$ cat src/rtl/vco_datapath_nch.sv
// Multi-channel ring-oscillator counter datapath: wrap-safe deltas, differential or
// single-ended sampling, integrate-and-dump over DECIM samples, saturated output words.
module vco_datapath_nch #(
  parameter int N_CH     = 2,
  parameter int CNT_BITS = 9,
  parameter int DECIM    = 8,
  parameter int OUT_BITS = 12
) (
  input  logic                         CLK_24M,
  input  logic                         reset,
  input  logic                         enable_sampling_3M,
  input  logic                         mode_diff,
  input  logic [N_CH*CNT_BITS-1:0]     counter_p,
  input  logic [N_CH*CNT_BITS-1:0]     counter_n,
  output logic [N_CH*OUT_BITS-1:0]     channel_output,
  output logic                         out_valid,
  output logic [N_CH-1:0]              sat_flag
);

  localparam int K_BITS = $clog2(DECIM);
  localparam int S_BITS = CNT_BITS + 1;
  localparam int A_BITS = S_BITS + K_BITS;
  localparam int W_BITS = (A_BITS > OUT_BITS) ? A_BITS : OUT_BITS;
  localparam logic signed [W_BITS-1:0] MAX_W = W_BITS'((2 ** (OUT_BITS - 1)) - 1);
  localparam logic signed [W_BITS-1:0] MIN_W = ~MAX_W;
  localparam logic [K_BITS-1:0] K_LAST = K_BITS'(DECIM - 1);

  typedef logic [N_CH-1:0][CNT_BITS-1:0] cnt_arr_t;
  typedef logic [N_CH-1:0][A_BITS-1:0]   acc_arr_t;
  typedef logic [N_CH-1:0][OUT_BITS-1:0] out_arr_t;

  cnt_arr_t          cur_p_q, cur_p_d, cur_n_q, cur_n_d;
  cnt_arr_t          prev_p_q, prev_p_d, prev_n_q, prev_n_d;
  acc_arr_t          acc_q, acc_d, sum_q, sum_d;
  out_arr_t          chan_out_q, chan_out_d;
  logic [N_CH-1:0]   sat_q, sat_d;
  logic [K_BITS-1:0] k_q, k_d;
  logic              v1_q, v1_d, v2_q, v2_d;
  logic              out_valid_q, out_valid_d;
  logic              primed_q, primed_d;
  logic              mode_q, mode_d;

  always_comb begin : comb_next
    logic [CNT_BITS-1:0]      dp, dn;
    logic signed [S_BITS-1:0] samp;
    logic [A_BITS-1:0]        acc_nx;
    logic signed [W_BITS-1:0] sum_w;
    logic                     mode_use;

    cur_p_d     = cur_p_q;
    cur_n_d     = cur_n_q;
    prev_p_d    = prev_p_q;
    prev_n_d    = prev_n_q;
    acc_d       = acc_q;
    sum_d       = sum_q;
    chan_out_d  = chan_out_q;
    sat_d       = sat_q;
    k_d         = k_q;
    primed_d    = primed_q;
    mode_d      = mode_q;
    v2_d        = 1'b0;
    dp          = '0;
    dn          = '0;
    samp        = '0;
    acc_nx      = '0;
    sum_w       = '0;
    // Mode is only picked up at frame start so a frame never mixes modes.
    mode_use    = (k_q == '0) ? mode_diff : mode_q;

    v1_d = enable_sampling_3M;
    if (enable_sampling_3M) begin
      cur_p_d = counter_p;
      cur_n_d = counter_n;
    end

    if (v1_q) begin
      prev_p_d = cur_p_q;
      prev_n_d = cur_n_q;
      if (!primed_q) begin
        primed_d = 1'b1;
      end else begin
        mode_d = mode_use;
        v2_d   = (k_q == K_LAST);
        k_d    = (k_q == K_LAST) ? '0 : k_q + K_BITS'(1);
        for (int c = 0; c < N_CH; c++) begin
          // Modular subtraction tolerates one counter wrap between samples.
          dp     = cur_p_q[c] - prev_p_q[c];
          dn     = cur_n_q[c] - prev_n_q[c];
          samp   = mode_use ? ($signed({1'b0, dp}) - $signed({1'b0, dn}))
                            : $signed({1'b0, dp});
          acc_nx = acc_q[c] + A_BITS'(samp);
          if (k_q == K_LAST) begin
            sum_d[c] = acc_nx;
            acc_d[c] = '0;
          end else begin
            acc_d[c] = acc_nx;
          end
        end
      end
    end

    out_valid_d = v2_q;
    if (v2_q) begin
      for (int c = 0; c < N_CH; c++) begin
        sum_w = W_BITS'($signed(sum_q[c]));
        if (sum_w > MAX_W) begin
          chan_out_d[c] = OUT_BITS'(MAX_W);
          sat_d[c]      = 1'b1;
        end else if (sum_w < MIN_W) begin
          chan_out_d[c] = OUT_BITS'(MIN_W);
          sat_d[c]      = 1'b1;
        end else begin
          chan_out_d[c] = OUT_BITS'(sum_w);
          sat_d[c]      = 1'b0;
        end
      end
    end
  end

  always_ff @(posedge CLK_24M) begin
    if (reset) begin
      cur_p_q     <= '0;
      cur_n_q     <= '0;
      prev_p_q    <= '0;
      prev_n_q    <= '0;
      acc_q       <= '0;
      sum_q       <= '0;
      chan_out_q  <= '0;
      sat_q       <= '0;
      k_q         <= '0;
      v1_q        <= 1'b0;
      v2_q        <= 1'b0;
      out_valid_q <= 1'b0;
      primed_q    <= 1'b0;
      mode_q      <= 1'b1;
    end else begin
      cur_p_q     <= cur_p_d;
      cur_n_q     <= cur_n_d;
      prev_p_q    <= prev_p_d;
      prev_n_q    <= prev_n_d;
      acc_q       <= acc_d;
      sum_q       <= sum_d;
      chan_out_q  <= chan_out_d;
      sat_q       <= sat_d;
      k_q         <= k_d;
      v1_q        <= v1_d;
      v2_q        <= v2_d;
      out_valid_q <= out_valid_d;
      primed_q    <= primed_d;
      mode_q      <= mode_d;
    end
  end

  assign channel_output = chan_out_q;
  assign out_valid      = out_valid_q;
  assign sat_flag       = sat_q;

endmodule

$ cat config.mk
export PLATFORM = asap7
export DESIGN_NAME = vco_datapath_nch
export DESIGN_NICKNAME = d
export VERILOG_FILES = /design/src/rtl/vco_datapath_nch.sv
export SDC_FILE = /design/constraint.sdc
export NUM_CORES = 1
export LEC_CHECK = 0
export ABC_AREA = 1
export BUFFER_PORTS_ARGS = -buffer_cell BUFx4_ASAP7_75t_R
export CORE_MARGIN = 2.5
export CORE_UTILIZATION = 40
export CORNER = TC
export CTS_CLUSTER_SIZE = 8
export DETAILED_ROUTE_END_ITERATION = 8
export GPL_TIMING_DRIVEN = 0
export PLACE_DENSITY = 0.68
export RECOVER_POWER = 50
export SLEW_MARGIN = 30
export SYNTH_ARGS = -nofsm -noshare
export SYNTH_HDL_FRONTEND = slang
export SYNTH_SLANG_ARGS = --single-unit
export TNS_END_PERCENT = 5
$ cat constraint.sdc
# times in ps, capacitances in fF
create_clock -name CLK_24M -period 780 [get_ports CLK_24M]
set_clock_uncertainty 15 [all_clocks]
set_input_delay 78 -clock CLK_24M [delete_from_list [all_inputs] [get_ports CLK_24M]]
set_output_delay 78 -clock CLK_24M [all_outputs]
set_load 1 [all_outputs]
==> results of run 1 <==
## kinds of logic after synthesis
kind of cell | Yosys count | synth area share [%]
AO/OA/AOI/OAI | 404 | 30.48
XOR/XNOR | 78 | 8.724
adder cells (fa/ha/maj) | 38 | 4.889
buffers and inverters | 275 | 9.769
flip-flops | 158 | 32.06
AND/OR/NAND/NOR | 211 | 14.08
## cell type report
cell class	count	area, µm²
Clock inverter	10	1.691
Sequential cell	158	46.07
Buffer	52	3.878
Inverter	223	10.13
Clock buffer	21	4.797
Tap cell	138	4.024
Multi-Input combinational cell	731	83.62
Fill cell	1736	190.6
Timing Repair Buffer	74	7.319
## worst max-delay path by stage
stage	from	endpoint	slack (ps)	depth (start not counted)
floorplan	cur_p_q[0]$_SDFFE_PP0P_	acc_q[9]$_SDFFE_PP0P_	92	21
global placement	cur_p_q[0]$_SDFFE_PP0P_	acc_q[9]$_SDFFE_PP0P_	41	21
finish	cur_p_q[0]$_SDFFE_PP0P_	acc_q[9]$_SDFFE_PP0P_	35	21
detailed placement	cur_p_q[0]$_SDFFE_PP0P_	acc_q[9]$_SDFFE_PP0P_	35	21
global route	cur_p_q[0]$_SDFFE_PP0P_	sum_q[11]$_SDFFE_PP0P_	2	22
CTS	cur_p_q[0]$_SDFFE_PP0P_	acc_q[9]$_SDFFE_PP0P_	32	21
## metal layers
metal	up-vias	GRT usage, %	wire [µm]
M3	372	10.86	1260
M5	0	1.112	45
M7	-	0	0
M4	34	2.308	250
M6	0	0	0
M1	3894	-	-
M2	5270	14.36	1225
## flip-flops by register name, summed over array words and instances (netlist names)
signal / flops
sum_q: 26
channel_output: 24
acc_q: 26
out_valid: 1
k_q: 3
primed_q: 1
prev_p_q: 18
cur_p_q: 18
out_valid_d: 1
prev_n_q: 18
sat_flag: 2
mode_q: 1
v1_q: 1
cur_n_q: 18
## Yosys cell counts, types with 7 or more instances
library cell	instances	area share [%]
XOR2x2	55	6.1
XNOR2x2	21	2.3
AND3x1	7	0.43
MAJx2	10	0.91
BUFx2	50	2.5
NOR2x1	87	5.3
NAND2x1	50	3.0
AO22x1	31	2.8
DFFHQNx1	158	32
AOI21x1	76	6.2
AND2x2	36	2.2
OAI21x1	57	4.6
AO21x1	86	5.2
NAND3x1	9	1.0
INVx1	202	6.1
OA21x2	110	7.8
FAx1	28	4.0
AO32x1	24	1.9
INVx2	15	0.61
## metrics by stage
step                setup slack [ps]  instance area [µm²]  power, mW
global placement               41.29                154.5     0.6011
global route                   2.199                161.5     0.8673
floorplan                      92.26                143.7     0.5690
finish                         34.84                161.5     0.8391
CTS                            32.11                161.0     0.8420
detailed placement             34.57                154.5     0.6045
## power groups by stage
stage | Combinational, mW | Sequential, mW | Clock (mW)
finish | 0.335 | 0.261 | 0.243
global route | 0.354 | 0.261 | 0.253
CTS | 0.336 | 0.261 | 0.245
detailed placement | 0.335 | 0.269 | 0
global placement | 0.332 | 0.269 | 0
floorplan | 0.301 | 0.268 | 0
## cells in the final DEF (no fill, tap or decap), drive strengths merged
cell	instances
INV	230
DFFHQN	158
BUF	147
OA21	110
NOR2	91
AO21	88
AOI21	76
OAI21	57
XOR2	56
NAND2	54
AND2	36
AO22	31
FA	28
AO32	24
XNOR2	22
MAJ	10
NAND3	10
AND3	7
AOI22	6
NOR3	6
OA211	6
OAI22	4
OR2	3
OR3	3
CKINVDC	3
AND4	1
OA22	1
AOI211	1
==> impl_metrics.sql, run 1 <==
INSERT INTO impl_metrics (metric_group, metric, value, unit) VALUES
('floorplanning', 'number_of_rows_in_the_core_area', '69', ''),
('drt', 'dr.first_iter.drc_count', '197', ''),
('timing', 'min_period_over_period', '95.53', '%'),
('grt', 'grt_start_max_net_pins', '17', ''),
('floorplanning', 'floorplan.core_area', '352.1', 'µm²'),
('timing', 'worst-slew-pin-transition', '111.6', 'ps'),
('yosys', 'synth-warning-count', '1', ''),
('drt', 'wl_per_cell', '1.977', 'µm'),
('timing', 'final-hold-violation-count', '0', ''),
('clock_tree', 'htree_num_levels', '4', ''),
('layout', 'syn_to_final_growth', '12.39', '%'),
('status', 'outcome', 'finished, final reports clean', ''),
('yosys', 'synth_area_per_cell', '0.1235', 'µm²'),
('timing', 'setup_total_negative_slack', '0', 'ps'),
('drt', 'post_drt_via_cell_ratio', '6.802', ''),
('worst_setup_path', 'path_class', 'register to register', ''),
('worst_setup_path', 'timing.critical_path.arrival', '800', 'ps'),
('yosys', 'syn_area', '143.7', 'µm²'),
('timing', 'timing_max_transition_violations_final', '0', ''),
('clock_tree', 'clk-insertion-delay-late', '88', 'ps'),
('yosys', 'async_flop_share', '0', '%'),
('clock_tree', 'ctsHoldBuffers', '0', ''),
('timing', 'unrepaired_setup_endpoints_after_global_routing', 'false', ''),
('layout', 'finish.utilization', '45.88', '%'),
('worst_setup_path', 'timing.critical_path.to_type', 'register', ''),
('yosys', 'synth-seq-cells', '158', ''),
('layout', 'antenna_cells_inserted', '0', ''),
('placed_design', 'gp_congestion', '0.5433', ''),
('worst_setup_path', 'path_common_cell', 'FAx1', ''),
('floorplanning', 'floorplan.die_area', '573.8', 'µm²'),
('worst_setup_path', 'cp_slowest_stage_delay', '82', 'ps'),
('floorplanning', 'fp.dieW', '23.96', 'µm'),
('clock_tree', 'cts-root-buf', 'BUFx4', ''),
('power_and_ir_drop', 'seqPwrFrac', '31.1', '%'),
('power_and_ir_drop', 'power.share.combinational', '39.9', '%'),
('clock_tree', 'clkTransAtPathRegs', '17', 'ps'),
('timing', 'slew_headroom', '65.11', '%'),
('worst_setup_path', 'timing.reg2reg.worst_path_depth', '21', ''),
('grt', 'grt_use_total', '5.880', '%'),
('worst_setup_path', 'setup.worst_path.start_class', 'register', ''),
('layout', 'fraction_of_layout_cells_with_a_size_suffix_above_1', '33.88', '%'),
('min_path', 'hold_start', 'counter_n[15]', ''),
('min_path', 'whs_endpoint', 'cur_n_q[15]$_SDFFE_PP0P_', ''),
('clock_tree', 'clk_path_buf_depth', '2', ''),
('yosys', 'synth_fp_nets', '1232', ''),
('worst_setup_path', 'timing.critical_path.cells', 'INVx1 > NOR2x1 > FAx1 > INVx2 > FAx1 > INVx1 > FAx1 > INVx1 > FAx1 > FAx1 > NOR2x1 > AO21x1 > FAx1 > FAx1 > INVx1 > FAx1 > NAND3x1 > OA21x2 > AND2x2 > OAI21x1 > AOI21x1', ''),
('grt', 'gr-total-overflow', '0', ''),
('drt', 'dr_total_vias', '9570', ''),
('power_and_ir_drop', 'clockPowerShare', '29.0', '%'),
('drt', 'drtAntennaViolNets', '0', ''),
('layout', 'final_nets', '1325', ''),
('yosys', 'synth_flop_cell', 'DFFHQNx1', ''),
('placed_design', 'placed_cells_incl_taps', '1368', ''),
('grt', 'grt_pass1_wl', '4427', 'µm'),
('drt', 'number_of_iterations_in_the_first_detailed_routing_pass', '4', ''),
('power_and_ir_drop', 'pwr_density_cell', '5195', 'nW/µm²'),
('worst_setup_path', 'critical_path.n_buffers_inverters', '5', ''),
('worst_setup_path', 'timing.critical_path.required', '835', 'ps'),
('clock_tree', 'cts.repair_timing.setup_buffer_count', '0', ''),
('placed_design', 'dp_hpwl', '2274', 'µm'),
('yosys', 'postSynthCellCount', '1164', ''),
('floorplanning', 'initial_utilization', '40.82', '%'),
('timing', 'whs', '5.645', 'ps'),
('worst_setup_path', 'worst-r2r-setup-slack', '35', 'ps'),
('clock_tree', 'cts_buffers', '17', ''),
('power_and_ir_drop', 'peakVddDrop', '2.204', 'mV'),
('clock_tree', 'cts_tree', 'done', ''),
('worst_setup_path', 'critical-path-top-delay-family', 'adder cells', ''),
('worst_setup_path', 'path_max_fanout', '4', ''),
('placed_design', 'place.port_buffers', '66', ''),
('grt', 'number_of_global_route_vias_before_repair', '8590', '');
(Power assumes the default switching activity.)
==> run 2: changes to the inputs <==
--- a/config.mk
+++ b/config.mk
@@ -15,6 +15,7 @@
 export GPL_TIMING_DRIVEN = 0
 export PLACE_DENSITY = 0.68
 export RECOVER_POWER = 50
+export REMOVE_ABC_BUFFERS = 1
 export SLEW_MARGIN = 30
 export SYNTH_ARGS = -nofsm -noshare
 export SYNTH_HDL_FRONTEND = slang
==> impl_metrics.sql, run 2 (synthesized netlist as in run 1, its figures left out) <==
INSERT INTO impl_metrics (metric_group, metric, value, unit) VALUES
('status', 'outcome', 'finished, final reports clean', ''),
('layout', 'antenna_cells_inserted', '0', ''),
('floorplanning', 'floorplan.die_area', '573.8', 'µm²'),
('worst_setup_path', 'path_class', 'register to register', ''),
('placed_design', 'placement.setup.worst_slack', '-1.551', 'ps'),
('power_and_ir_drop', 'peakVddDrop', '1.694', 'mV'),
('drt', 'post_drt_via_cell_ratio', '6.670', ''),
('clock_tree', 'cts-root-buf', 'BUFx4', ''),
('floorplanning', 'fp.dieW', '23.96', 'µm'),
('drt', 'route.final.wire_length', '2570', 'µm'),
('worst_setup_path', 'reg2reg_to', 'acc_q[9]$_SDFFE_PP0P_', ''),
('clock_tree', 'cts_tree', 'done', ''),
('grt', 'gr-total-overflow', '0', ''),
('clock_tree', 'cts_buffers', '17', ''),
('layout', 'finish.instance_area', '160.9', 'µm²'),
('layout', 'final_nets', '1298', ''),
('layout', 'post_layout_nonfiller_instances', '1381', ''),
('floorplanning', 'chipHeight', '23.96', 'µm'),
('clock_tree', 'clock-sinks', '158', ''),
('clock_tree', 'clk-insertion-delay-late', '89', 'ps'),
('worst_setup_path', 'critical-path-top-delay-family', 'adder cells', ''),
('timing', 'final-hold-violation-count', '0', ''),
('floorplanning', 'initial_utilization', '40.82', '%'),
('layout', 'syn_to_final_growth', '11.96', '%'),
('layout', 'finish.utilization', '45.70', '%'),
('layout', 'fraction_of_layout_cells_with_a_size_suffix_above_1', '32.74', '%'),
('min_path', 'min_delay_path_depth', '2', ''),
('grt', 'grt_start_max_net_pins', '42', ''),
('drt', 'drtAntennaViolNets', '0', ''),
('worst_setup_path', 'timing.critical_path.required', '834', 'ps'),
('floorplanning', 'floorplan.core_area', '352.1', 'µm²'),
('grt', 'grt_use_total', '5.479', '%'),
('timing', 'whs', '4.786', 'ps'),
('drt', 'dr.first_iter.drc_count', '183', ''),
('power_and_ir_drop', 'power.static_leakage', '137.5', 'nW'),
('worst_setup_path', 'path_common_cell', 'FAx1', ''),
('placed_design', 'dp_hpwl', '1940', 'µm'),
('drt', 'drc_errors', '0', ''),
('timing', 'min_period_over_period', '95.97', '%'),
('layout', 'layout.cells.most_common_list', 'INVx1, DFFHQNx1, OA21x2', ''),
('timing', 'timing_max_transition_violations_final', '0', ''),
('placed_design', 'dpl_cell_area', '152.4', 'µm²'),
('layout', 'mostFrequentLayoutCell', 'INVx1', ''),
('grt', 'number_of_global_route_vias_before_repair', '8683', ''),
('timing', 'setup_slack', '31.43', 'ps'),
('floorplanning', 'number_of_rows_in_the_core_area', '69', ''),
('placed_design', 'gp_congestion', '0.5413', ''),
('worst_setup_path', 'path_max_fanout', '4', ''),
('worst_setup_path', 'worst-r2r-setup-slack', '31', 'ps'),
('min_path', 'hold_start', 'counter_n[4]', ''),
('power_and_ir_drop', 'pwr_density_cell', '5139', 'nW/µm²'),
('clock_tree', 'cts.repair_timing.setup_buffer_count', '0', ''),
('drt', 'number_of_iterations_in_the_first_detailed_routing_pass', '4', ''),
('worst_setup_path', 'critical_path.n_buffers_inverters', '5', ''),
('clock_tree', 'htree_num_levels', '4', ''),
('worst_setup_path', 'cp_slowest_stage_delay', '79', 'ps'),
('grt', 'grt_pass1_wl', '4232', 'µm'),
('min_path', 'min-delay-path-class', 'primary input to register', ''),
('clock_tree', 'clkTransAtPathRegs', '21', 'ps'),
('min_path', 'whs_endpoint', 'cur_n_q[4]$_SDFFE_PP0P_', ''),
('worst_setup_path', 'timing.critical_path.to_type', 'register', ''),
('timing', 'worst-slew-pin-transition', '307.7', 'ps'),
('timing', 'final_period_minus_worst_setup_slack', '748.6', 'ps'),
('placed_design', 'placed_cells_incl_taps', '1323', ''),
('worst_setup_path', 'timing.reg2reg.worst_path_depth', '21', ''),
('worst_setup_path', 'timing.critical_path.cells', 'INVx1 > NOR2x1 > FAx1 > INVx2 > FAx1 > INVx1 > FAx1 > INVx1 > FAx1 > FAx1 > NOR2x1 > AO21x1 > FAx1 > FAx1 > INVx1 > FAx1 > NAND3x1 > OA21x2 > AND2x2 > OAI21x1 > AOI21x1', ''),
('run', 'max_cap_viols', '0', ''),
('drt', 'wl_per_cell', '1.861', 'µm'),
('timing', 'fmaxAchievable', '1336', 'MHz'),
('placed_design', 'place.port_buffers', '66', ''),
('worst_setup_path', 'timing.critical_path.arrival', '803', 'ps'),
('worst_setup_path', 'setup.worst_path.start_class', 'register', ''),
('timing', 'unrepaired_setup_endpoints_after_global_routing', 'true', ''),
('worst_setup_path', 'critical-path-slowest-cell', 'FAx1', ''),
('drt', 'dr_total_vias', '9211', ''),
('worst_setup_path', 'r2r_start', 'cur_p_q[0]$_SDFFE_PP0P_', ''),
('clock_tree', 'clk_path_buf_depth', '2', ''),
('timing', 'setup-violations-final', '0', ''),
('floorplanning', 'floorplan.io_pins', '67', ''),
('timing', 'slew_headroom', '3.857', '%');
run 2: routing by layer:
metal / global-route usage (%) / wire [µm] / up-vias
M7: 0 / 0 / -
M6: 0 / 0 / 0
M5: 1.282 / 56 / 0
M4: 1.870 / 165 / 47
M3: 10.48 / 1212 / 299
M2: 12.98 / 1135 / 5025
M1: - / - / 3840
run 2: area by class of cell:
type,count,area [µm²]
sequential,158,46.07
clock inverter,13,3.295
tap,138,4.024
clock buffer,19,3.878
fill,1783,191.2
timing repair buffer,99,9.827
multi-input combinational,731,83.62
inverter,223,10.21
run 2: through the flow:
stage | setup TNS (ps) | power, mW
floorplan | 0 | 0.5664
global placement | -1121 | 0.5985
detailed placement | -1.551 | 0.6026
CTS | 0 | 0.8313
global route | -18.26 | 0.8585
finish | 0 | 0.8269
run 2: what timing repair did:
item / CTS / global route
hold buffers: 0 / 26
endpoints found under the setup margin: 0 / 8
resized for setup: 0 / 1
hold endpoints to repair: 0 / 26
run 2: worst max-delay path by stage:
stage                       startpoint  depth (start not counted)                     end  slack (ps)
5_1_grt        cur_p_q[0]$_SDFFE_PP0P_                         22  acc_q[11]$_SDFFE_PP0P_          -7
3_3_place_gp                 mode_diff                         21  acc_q[23]$_SDFFE_PP0P_         -91
2_1_floorplan      k_q[1]$_SDFFE_PP0P_                         22  acc_q[23]$_SDFFE_PP0P_           9
3_5_place_dp                 mode_diff                         23  acc_q[23]$_SDFFE_PP0P_          -2
4_1_cts            k_q[1]$_SDFFE_PP0P_                         23  acc_q[23]$_SDFFE_PP0P_           4
6_report       cur_p_q[0]$_SDFFE_PP0P_                         21   acc_q[9]$_SDFFE_PP0P_          31
run 2: power by group:
group | leakage [nW] | switching, mW | internal, mW
Clock | 7.98 | 0.116 | 0.117
Sequential | 35.1 | 0.0102 | 0.250
Combinational | 94.5 | 0.192 | 0.142
Total | 138 | 0.317 | 0.509
==> run 3: changes to the inputs <==
--- a/config.mk
+++ b/config.mk
@@ -5,8 +5,7 @@
 export SDC_FILE = /design/constraint.sdc
 export NUM_CORES = 1
 export LEC_CHECK = 0
-export ABC_AREA = 1
-export BUFFER_PORTS_ARGS = -buffer_cell BUFx4_ASAP7_75t_R
+export BUFFER_PORTS_ARGS = -buffer_cell BUFx2_ASAP7_75t_R
 export CORE_MARGIN = 2.5
 export CORE_UTILIZATION = 40
 export CORNER = TC
==> impl_metrics.sql, run 3 <==
INSERT INTO impl_metrics (metric_group, metric, value, unit) VALUES
('status', 'outcome', 'complete, but fails checks', ''),
('status', 'violations_in_the_final_reports', 'setup timing', ''),
('layout', 'post_layout_nonfiller_instances', '1445', ''),
('yosys', 'synth-seq-cells', '158', ''),
('worst_setup_path', 'timing.critical_path.to_type', 'register', ''),
('run', 'max_cap_viols', '0', ''),
('timing', 'final-hold-violation-count', '0', ''),
('clock_tree', 'clk-insertion-delay-late', '89', 'ps'),
('yosys', 'async_flop_share', '0', '%'),
('yosys', 'postSynthCellCount', '1245', ''),
('worst_setup_path', 'worst-r2r-setup-slack', '-21', 'ps'),
('timing', 'timing_max_transition_violations_final', '0', ''),
('timing', 'setup-violations-final', '5', ''),
('clock_tree', 'clkTransAtPathRegs', '19', 'ps'),
('worst_setup_path', 'critical-path-top-delay-family', 'adder cells', ''),
('floorplanning', 'initial_utilization', '40.81', '%'),
('grt', 'grt_start_max_net_pins', '74', ''),
('worst_setup_path', 'timing.critical_path.arrival', '858', 'ps'),
('yosys', 'netlist-cell-type-count', '49', ''),
('yosys', 'synth.top_cells.by_count', 'INVx1, DFFHQNx1, NAND2x1', ''),
('drt', 'dr_total_vias', '10500', ''),
('min_path', 'hold_start', 'reset', ''),
('worst_setup_path', 'critical_path.n_buffers_inverters', '7', ''),
('yosys', 'yosys-top-cells-area', 'DFFHQNx1, OA211x2, NAND2x1', ''),
('worst_setup_path', 'setup.worst_path.start_class', 'register', ''),
('clock_tree', 'cts_tree', 'done', ''),
('yosys', 'syn_area', '156.4', 'µm²'),
('drt', 'post_drt_via_cell_ratio', '7.264', ''),
('timing', 'worst-slew-pin-transition', '194.9', 'ps'),
('yosys', 'synth.largest_area_cell', 'DFFHQNx1', ''),
('grt', 'gr-total-overflow', '0', ''),
('grt', 'grt_pass1_wl', '4574', 'µm'),
('placed_design', 'placed_cells_incl_taps', '1399', ''),
('worst_setup_path', 'path_class', 'register to register', ''),
('timing', 'final_period_minus_worst_setup_slack', '801.0', 'ps'),
('floorplanning', 'number_of_rows_in_the_core_area', '72', ''),
('power_and_ir_drop', 'pwr_density_cell', '5122', 'nW/µm²'),
('placed_design', 'gp_congestion', '0.5530', ''),
('timing', 'setup_slack', '-20.99', 'ps'),
('layout', 'final.fill_count', '1925', ''),
('yosys', 'synth_most_common_cell', 'INVx1', ''),
('clock_tree', 'htree_num_levels', '4', ''),
('min_path', 'min-delay-path-class', 'primary input to register', ''),
('timing', 'setup_total_negative_slack', '-64.79', 'ps'),
('drt', 'route.final.wire_length', '2784', 'µm'),
('worst_setup_path', 'r2r_start', 'prev_n_q[9]$_SDFFE_PP0P_', ''),
('floorplanning', 'fp.dieW', '24.77', 'µm'),
('placed_design', 'place.port_buffers', '66', ''),
('layout', 'layout.cells.most_common_list', 'INVx1, DFFHQNx1, NAND2x1', ''),
('grt', 'grt_use_total', '5.484', '%'),
('floorplanning', 'chipHeight', '24.77', 'µm'),
('power_and_ir_drop', 'power.static_leakage', '147.3', 'nW'),
('layout', 'syn_to_final_growth', '9.528', '%'),
('grt', 'number_of_global_route_vias_before_repair', '9500', ''),
('timing', 'slew_headroom', '39.10', '%'),
('drt', 'drc_errors', '0', ''),
('timing', 'fmaxAchievable', '1248', 'MHz'),
('floorplanning', 'floorplan.io_pins', '67', ''),
('drt', 'dr.first_iter.drc_count', '306', ''),
('clock_tree', 'cts_buffers', '17', ''),
('layout', 'antenna_cells_inserted', '0', ''),
('floorplanning', 'floorplan.core_area', '383.2', 'µm²'),
('layout', 'mostFrequentLayoutCell', 'INVx1', ''),
('layout', 'final_nets', '1356', ''),
('yosys', 'synth.top_cell.area_share', '29.46', '%'),
('worst_setup_path', 'timing.reg2reg.worst_path_depth', '25', ''),
('timing', 'min_period_over_period', '102.7', '%'),
('min_path', 'min_delay_path_depth', '2', ''),
('yosys', 'synth-warning-count', '1', ''),
('worst_setup_path', 'cp_slowest_stage_delay', '77', 'ps'),
('yosys', 'synth_sequential_area_ratio', '29.46', '%'),
('worst_setup_path', 'critical-path-slowest-cell', 'FAx1', ''),
('drt', 'number_of_iterations_in_the_first_detailed_routing_pass', '4', ''),
('worst_setup_path', 'reg2reg_to', 'acc_q[24]$_SDFFE_PP0P_', ''),
('yosys', 'synth_area_per_cell', '0.1256', 'µm²'),
('worst_setup_path', 'path_max_fanout', '3', ''),
('min_path', 'whs_endpoint', 'acc_q[0]$_SDFFE_PP0P_', ''),
('drt', 'wl_per_cell', '1.927', 'µm'),
('floorplanning', 'floorplan.die_area', '613.7', 'µm²'),
('yosys', 'synth_flop_cell', 'DFFHQNx1', ''),
('clock_tree', 'clk_path_buf_depth', '2', ''),
('drt', 'drtAntennaViolNets', '0', ''),
('timing', 'unrepaired_setup_endpoints_after_global_routing', 'true', ''),
('power_and_ir_drop', 'peakVddDrop', '1.814', 'mV'),
('placed_design', 'dp_hpwl', '2104', 'µm'),
('layout', 'fraction_of_layout_cells_with_a_size_suffix_above_1', '36.89', '%'),
('clock_tree', 'clock-sinks', '158', ''),
('worst_setup_path', 'timing.critical_path.required', '837', 'ps'),
('clock_tree', 'cts-root-buf', 'BUFx4', ''),
('clock_tree', 'ctsHoldBuffers', '0', '');
[run 3: cell count changes after synthesis, sizes merged, moves of 19 or more]
cell,change
AO21,-20
AND3,+38
NAND2,+89
OA211,+110
XOR2,-42
AO22,-25
XNOR2,+41
AO221,+19
OAI21,-20
OA21,-76
INV,-39
NOR2,-61
AOI21,-61
[run 3: worst reg2reg max path, delay by kind of cell (launching register included)]
| family | cells | stage delay, ps |
|---|---|---|
| xor gates and xnor gates | 2 | 70 |
| adders and majority gates | 8 | 287 |
| DFF | 1 | 55 |
| AOI/OAI and AO/OA | 3 | 97 |
| and+or+nand+nor | 5 | 129 |
| buffers and inverters | 7 | 132 |
[run 3: kinds of logic (layout without fill, tap and decap cells)]
logic type | Yosys count | in the layout | synth area share (%)
AND/OR/NAND/NOR | 350 | 350 | 20.50
XOR/XNOR | 77 | 77 | 7.906
buffers and inverters | 252 | 308 | 8.549
AO/OA/AOI/OAI | 356 | 356 | 27.90
flip-flops | 158 | 158 | 29.46
adder cells (fa/ha/maj) | 52 | 52 | 5.678
[run 3: area by class of cell]
type                            count  area, µm²  share of cell area (%)
Tap cell                          144      4.199                   2.451
Clock buffer                       20      4.680                   2.732
Sequential cell                   158      46.07                   26.90
Timing Repair Buffer               92      8.267                   4.826
Clock inverter                     12      2.901                   1.694
Multi-Input combinational cell    835      97.00                   56.63
Inverter                          184      8.165                   4.767
[run 3: worst max-delay path by stage]
stage                                  start                endpoint  cells after the start
floorplan                    v1_q$_SDFF_PP0_  acc_q[11]$_SDFFE_PP0P_                      4
global placement             v1_q$_SDFF_PP0_  acc_q[11]$_SDFFE_PP0P_                      4
detailed placement  prev_n_q[9]$_SDFFE_PP0P_  acc_q[25]$_SDFFE_PP0P_                     25
CTS                 prev_n_q[9]$_SDFFE_PP0P_  acc_q[24]$_SDFFE_PP0P_                     25
global route        prev_n_q[9]$_SDFFE_PP0P_  acc_q[24]$_SDFFE_PP0P_                     25
finish              prev_n_q[9]$_SDFFE_PP0P_  acc_q[24]$_SDFFE_PP0P_                     25
[run 3: power breakdown]
| group | leakage (nW) | internal [mW] | switching [mW] | total, mW |
|---|---|---|---|---|
| registers | 35.1 | 0.251 | 0.0132 | 0.265 |
| clock network | 9.14 | 0.140 | 0.115 | 0.255 |
| logic | 103 | 0.172 | 0.185 | 0.357 |
[run 3: layer usage]
metal | GRT usage (%) | vias up | routed length (µm)
M1 | - | 4294 | -
M2 | 13.23 | 5754 | 1206
M3 | 10.41 | 396 | 1327
M4 | 1.568 | 52 | 189
M5 | 1.444 | 0 | 60
M6 | 0 | 0 | 0
M7 | 0 | - | 0
[run 3: what timing repair did]
action / 4_1_cts / 5_1_grt
setup buffers: 10 / 2
cloned: 0 / 0
pin swaps: 19 / 15
endpoints found under the setup margin: 8 / 12
resized for setup: 1 / 0
[run 3: per-stage QoR]
step | worst slack, ps | power, mW | instance area, µm² | util [%] | hold slack (ps)
floorplan | -78.57 | 0.5848 | 151.2 | - | 35.20
global placement | -260.9 | 0.6209 | 160.2 | 41.81 | 36.39
global route | -50.72 | 0.9058 | 171.3 | 44.70 | 4.941
detailed placement | -84.60 | 0.6244 | 162.8 | 42.50 | 36.81
CTS | -33.17 | 0.8797 | 171.4 | 44.72 | 8.955
finish | -20.99 | 0.8773 | 171.3 | 44.70 | 10.30
